[config.mk]
export PLATFORM = ihp-sg13g2
export DESIGN_NAME = mod107_digit_serializer_flat
export DESIGN_NICKNAME = d
export VERILOG_FILES = /design/src/rtl/mod107_digit_serializer_if.sv /design/src/rtl/mod107_digit_serializer.sv /design/src/flat_wrapper.sv
export SDC_FILE = /design/constraint.sdc
export NUM_CORES = 1
export LEC_CHECK = 0
export BUFFER_PORTS_ARGS = -buffer_cell sg13g2_buf_4
export CAP_MARGIN = 25
export CELL_PAD_IN_SITES_DETAIL_PLACEMENT = 1
export CELL_PAD_IN_SITES_GLOBAL_PLACEMENT = 2
export CORE_ASPECT_RATIO = 1.1
export CORE_MARGIN = 20
export CORE_UTILIZATION = 40
export CTS_BUF_LIST = sg13g2_buf_4
export DETAILED_ROUTE_END_ITERATION = 10
export PLACE_DENSITY_LB_ADDON = 0.1
export REMOVE_ABC_BUFFERS = 1
export SLEW_MARGIN = 20
export SYNTH_ARGS = -nofsm -noshare
export SYNTH_HDL_FRONTEND = slang
export SYNTH_SLANG_ARGS = --single-unit
[constraint.sdc]
create_clock -name clk -period 1.3 [get_ports clk]
set_input_delay 0.065 -clock clk [delete_from_list [all_inputs] [get_ports clk]]
set_output_delay 0.065 -clock clk [all_outputs]
set_load 0.02 [all_outputs]
[src/rtl/mod107_digit_serializer_if.sv]
// Bus bundle for the mod-107 digit serializer: an operand load channel and a
// digit channel feeding the X_k LUT stage, plus a busy flag.
interface mod107_digit_serializer_if #(
   parameter int W = 300,
   parameter int D = 6
);
   logic         ld_valid;
   logic         ld_ready;
   logic [W-1:0] ld_data;
   logic         dg_valid;
   logic         dg_ready;
   logic [D-1:0] dg_data;
   logic [5:0]   dg_idx;
   logic         dg_last;
   logic         busy;

   // Environment side: offers operands and consumes digits.
   modport master (
      output ld_valid, ld_data, dg_ready,
      input  ld_ready, dg_valid, dg_data, dg_idx, dg_last, busy
   );

   // Serializer side.
   modport slave (
      input  ld_valid, ld_data, dg_ready,
      output ld_ready, dg_valid, dg_data, dg_idx, dg_last, busy
   );
endinterface

[src/rtl/mod107_digit_serializer.sv]
// Splits a W-bit operand into N = W/D digits and issues them MSB-first, one per
// accepted handshake, tagged with the digit index that selects the X_k LUT.
module mod107_digit_serializer #(
   parameter int W = 300,
   parameter int D = 6
) (
   input  logic                         clk,
   input  logic                         rst_n,
   mod107_digit_serializer_if.slave     bus
);
   localparam int N = W / D;
   localparam logic [5:0] IDX_TOP = 6'(N - 1);

   typedef enum logic {IDLE, SEND} state_t;

   state_t       state_reg;
   logic [W-1:0] shift_reg;
   logic [5:0]   idx_reg;
   logic         last_reg;

   // Load / shift state machine; dg_last is kept as its own register so it is
   // ready on the same cycle the index reaches zero.
   always_ff @(posedge clk or negedge rst_n) begin
      if (!rst_n) begin
         state_reg <= IDLE;
         shift_reg <= '0;
         idx_reg   <= '0;
         last_reg  <= 1'b0;
      end else begin
         case (state_reg)
            IDLE: begin
               if (bus.ld_valid) begin
                  shift_reg <= bus.ld_data;
                  idx_reg   <= IDX_TOP;
                  last_reg  <= (N == 1);
                  state_reg <= SEND;
               end
            end
            SEND: begin
               if (bus.dg_ready) begin
                  if (idx_reg == 6'd0) begin
                     last_reg  <= 1'b0;
                     state_reg <= IDLE;
                  end else begin
                     shift_reg <= shift_reg << D;
                     idx_reg   <= idx_reg - 6'd1;
                     last_reg  <= (idx_reg == 6'd1);
                  end
               end
            end
            default: state_reg <= IDLE;
         endcase
      end
   end

   // Outputs come only from registers, so no input reaches an output in the same cycle.
   assign bus.ld_ready = (state_reg == IDLE);
   assign bus.dg_valid = (state_reg == SEND);
   assign bus.busy     = (state_reg == SEND);
   assign bus.dg_data  = shift_reg[W-1 -: D];
   assign bus.dg_idx   = idx_reg;
   assign bus.dg_last  = last_reg;
endmodule

[src/flat_wrapper.sv]
// flat-port wrapper written by rule: the top's interface ports become plain ports
module mod107_digit_serializer_flat 
#(
   parameter int W = 300,
   parameter int D = 6
)
  (clk, rst_n, bus_ld_valid, bus_ld_data, bus_dg_ready, bus_ld_ready, bus_dg_valid, bus_dg_data, bus_dg_idx, bus_dg_last, bus_busy);
  mod107_digit_serializer_if #(.W(W), .D(D)) bus_i ();
  input  logic clk;
  input  logic rst_n;
  input wire logic [$bits(bus_i.ld_valid)-1:0] bus_ld_valid;
  input wire logic [$bits(bus_i.ld_data)-1:0] bus_ld_data;
  input wire logic [$bits(bus_i.dg_ready)-1:0] bus_dg_ready;
  output wire logic [$bits(bus_i.ld_ready)-1:0] bus_ld_ready;
  output wire logic [$bits(bus_i.dg_valid)-1:0] bus_dg_valid;
  output wire logic [$bits(bus_i.dg_data)-1:0] bus_dg_data;
  output wire logic [$bits(bus_i.dg_idx)-1:0] bus_dg_idx;
  output wire logic [$bits(bus_i.dg_last)-1:0] bus_dg_last;
  output wire logic [$bits(bus_i.busy)-1:0] bus_busy;
  assign bus_i.ld_valid = bus_ld_valid;
  assign bus_i.ld_data = bus_ld_data;
  assign bus_i.dg_ready = bus_dg_ready;
  assign bus_ld_ready = bus_i.ld_ready;
  assign bus_dg_valid = bus_i.dg_valid;
  assign bus_dg_data = bus_i.dg_data;
  assign bus_dg_idx = bus_i.dg_idx;
  assign bus_dg_last = bus_i.dg_last;
  assign bus_busy = bus_i.busy;
  mod107_digit_serializer #(.W(W), .D(D)) u_core (.clk(clk), .rst_n(rst_n), .bus(bus_i));
endmodule
==> results.yml <==
min_path:
  hp-class: "in -> reg"
logic_synthesis:
  synth_area_leaders: "dfrbpq_1, mux2_1, buf_16"
  synth_area_leader_cell: "dfrbpq_1"
  avgSynthCellArea_um2: 27.35
  syn_inst: 1033
  synth_top_area_share: 0.5340
  yosysUniqueCellTypes: 25
  synth_seq_area_share: 0.5340
  ys_ff_latch: 308
  synthesis.yosys.warnings: 1
  netlist_area_um2: 28260
power:
  intPower_uw: 26280
  power_frac_clock: 0.131
  power_density_nw_per_um2: 832.3
  p_seq_frac: 0.581
  combPwrFrac: 0.288
  power_switching_uw: 6440
  sw_frac_of_total: 0.1968
  peakVddDrop_uv: 12240
  p_leak_uw: 2.145
sta:
  worst_pin_slew_ns: 0.2453
  max_freq_mhz: 805.2
  finalCritPeriodShare: 0.9554
  setup_viol: 0
  clock_skew_ns: 0.01715
  drv_fanout: 0
  final_hold_viol_count: 0
  rsz0062_at_grt: "yes"
  maxSlewViolCount: 0
  min_period_ns: 1.242
  max_slew_margin: 0.9022
  tns_ns: 0
  whs_ns: 0.2017
setup_path:
  slowest_delay_ns: 0.22
  critPathKind: "reg -> reg"
  critPathRequiredTime_ns: 1.59
  critPathMaxFanout: 7
  crit_path_top_delay_cell: "dfrbpq_2"
  cp_cell_sequence: "nor2b_2, and3_2, nor2_2, buf_8, buf_4, buf_1, mux2_1"
  worst_ep_arrival_time_ns: 1.53
  critical_path_buf_inv_count: 3
  cp_top_family: "buffers and inverters"
  crit_path_end_kind: "flip-flop"
  start_kind: "flip-flop"
global_routing:
  use_metal4: 0.0008170
  grt.metal3_usage: 0.1397
  grt_util_metal2: 0.2126
  grt.busiest_layer: "Metal2"
  grt_max_degree: 9
  grt_pass1_wl_um: 94030
  grt_pass1_vias: 12450
  antenna_found_initial: 0
  grt_remaining_overflow: 0
  grt_usage: 0.08657
clocking:
  cts.sinks: 308
  cts_max_path_buffers: 3
  tritoncts: "built"
  clk_transition_reported_paths_ns: 0.05
  cts_inserted_buffers: 65
  worstSkewPairLatency_ns: 0.42
  htree_levels: 3
  cts_root_buf: "buf_4"
die:
  io_pins: 320
  design.die.area_um2: 93520
  die_w_um: 293.4
  die_h_um: 318.8
  rows: 73
  start_util: 0.4048
  core_area_um2: 69800
  tap_cells: 0
layout:
  drive_above_1_share: 0.2707
  largest_reg_flops: 300
  area_growth_pct: 39.15
  final_cell_count_no_fill: 1873
  seqCellArea_um2: 15090
  nets: 2147
  num_antenna_cells: 0
  multi_input_area_um2: 11130
  fillers: 3958
run_status:
  outcome: "completed"
detailed_routing:
  drc: 0
  vias_per_cell: 5.629
  antenna_left: 0
  drt_iter0_drc: 299
  post_drt_wl_per_cell_um: 33.40
  drt_first_pass_iters: 6
  vias: 10540
  routed_wirelength_um: 62550
place:
  dpl.cell_count: 1465
  port_buffers: 319
  dp_hpwl_um: 45380
  globalplace.congestion: 0.5428
run:
  drv_cap: 0
[synth_stat cells, drive strengths merged]
cell,number
a21o,3
a21oi,2
a22oi,2
and3,1
buf,78
dfrbpq,308
inv,11
mux2,588
nand2,8
nand2b,2
nand3,5
nand4,1
nor2,5
nor2b,3
nor3,2
nor4,1
o21ai,12
or2,1
[repair_timing]
action,in CTS,in global routing
pin swaps,1,1
resized for setup,12,48
hold endpoints to repair,306,0
hold buffers,304,0
setup endpoints to repair,77,146
setup buffers,3,4
[final timing paths]
check | endpoint | from | slack [ns] | depth (start not counted)
max | u_core.shift_reg[34]$_DFFE_PN0P_ | u_core.bus.busy$_DFF_PN0_ | 0.06 | 7
min | u_core.shift_reg[1]$_DFFE_PN0P_ | bus_ld_data[1] | 0.20 | 4
max reg2reg | u_core.shift_reg[34]$_DFFE_PN0P_ | u_core.bus.busy$_DFF_PN0_ | 0.06 | 7
min reg2reg | u_core.shift_reg[1]$_DFFE_PN0P_ | u_core.shift_reg[1]$_DFFE_PN0P_ | 0.31 | 2
max in group asynchronous | u_core.shift_reg[11]$_DFFE_PN0P_ | rst_n | 0.44 | 5
min in group asynchronous | u_core.shift_reg[72]$_DFFE_PN0P_ | rst_n | 0.37 | 3
[area by class of cell]
| cell class | instances | share of cell area |
|---|---|---|
| flip-flops and latches | 308 | 0.3838 |
| repair buffers | 821 | 0.3026 |
| multi-input cells | 636 | 0.2832 |
| clock buffers | 65 | 0.02400 |
| clock inverters | 32 | 0.004892 |
| inverters | 11 | 0.001523 |
[worst reg2reg max path, delay by kind of cell (launching register included)]
| kind | cells | stage delay (ns) |
|---|---|---|
| buf+inv | 3 | 0.38 |
| simple gates | 3 | 0.34 |
| flops | 1 | 0.22 |
| mux | 1 | 0.18 |
[power groups by stage]
stage,registers [uW],clock network (uW),logic [uW]
6_report,19000,4280,9430
3_5_place_dp,19200,0,8570
4_1_cts,19100,4370,9260
5_1_grt,19300,4750,10200
2_1_floorplan,19400,0,8780
3_3_place_gp,19200,0,8400
[through the flow]
| step | area [um^2] | total power (uW) | setup slack [ns] | utilization |
|---|---|---|---|---|
| 2_1_floorplan | 26280 | 28200 | -9.153 | - |
| 3_3_place_gp | 32800 | 27590 | 0.006470 | 0.4700 |
| 3_5_place_dp | 32810 | 27780 | -0.1679 | 0.4701 |
| 4_1_cts | 38980 | 32690 | -0.01473 | 0.5585 |
| 5_1_grt | 39320 | 34210 | -0.01876 | 0.5633 |
| 6_report | 39320 | 32730 | 0.05802 | 0.5633 |
[logic make-up after synthesis]
kind of cell           after synthesis  share of synthesized area
and+or+nand+nor                     29                   0.009825
muxes                              588                     0.3776
DFF                                308                     0.5340
buffers and inverters               89                    0.07198
AOI/OAI and AO/OA                   19                   0.006611
[cells in the final DEF (no fill, tap or decap), types with 2 or more instances in the layout]
cell             n
a21o_1           3
a21oi_1          2
a22oi_1          2
buf_1           93
buf_16           2
buf_2           52
buf_4          399
buf_8           36
dfrbpq_1       307
dlygate4sd3_1  304
inv_1           35
inv_2            7
mux2_1         588
nand2_1          7
nand2b_1         2
nand3_1          5
nor2_1           3
nor2_2           2
nor2b_2          3
o21ai_1         12
[metal layers]
layer	vias to the layer above	wire [um]
Metal1	5650	-
Metal2	4857	34090
Metal3	36	27970
Metal4	0	494
Metal5	-	0
Power figures use the tool's default switching activity.
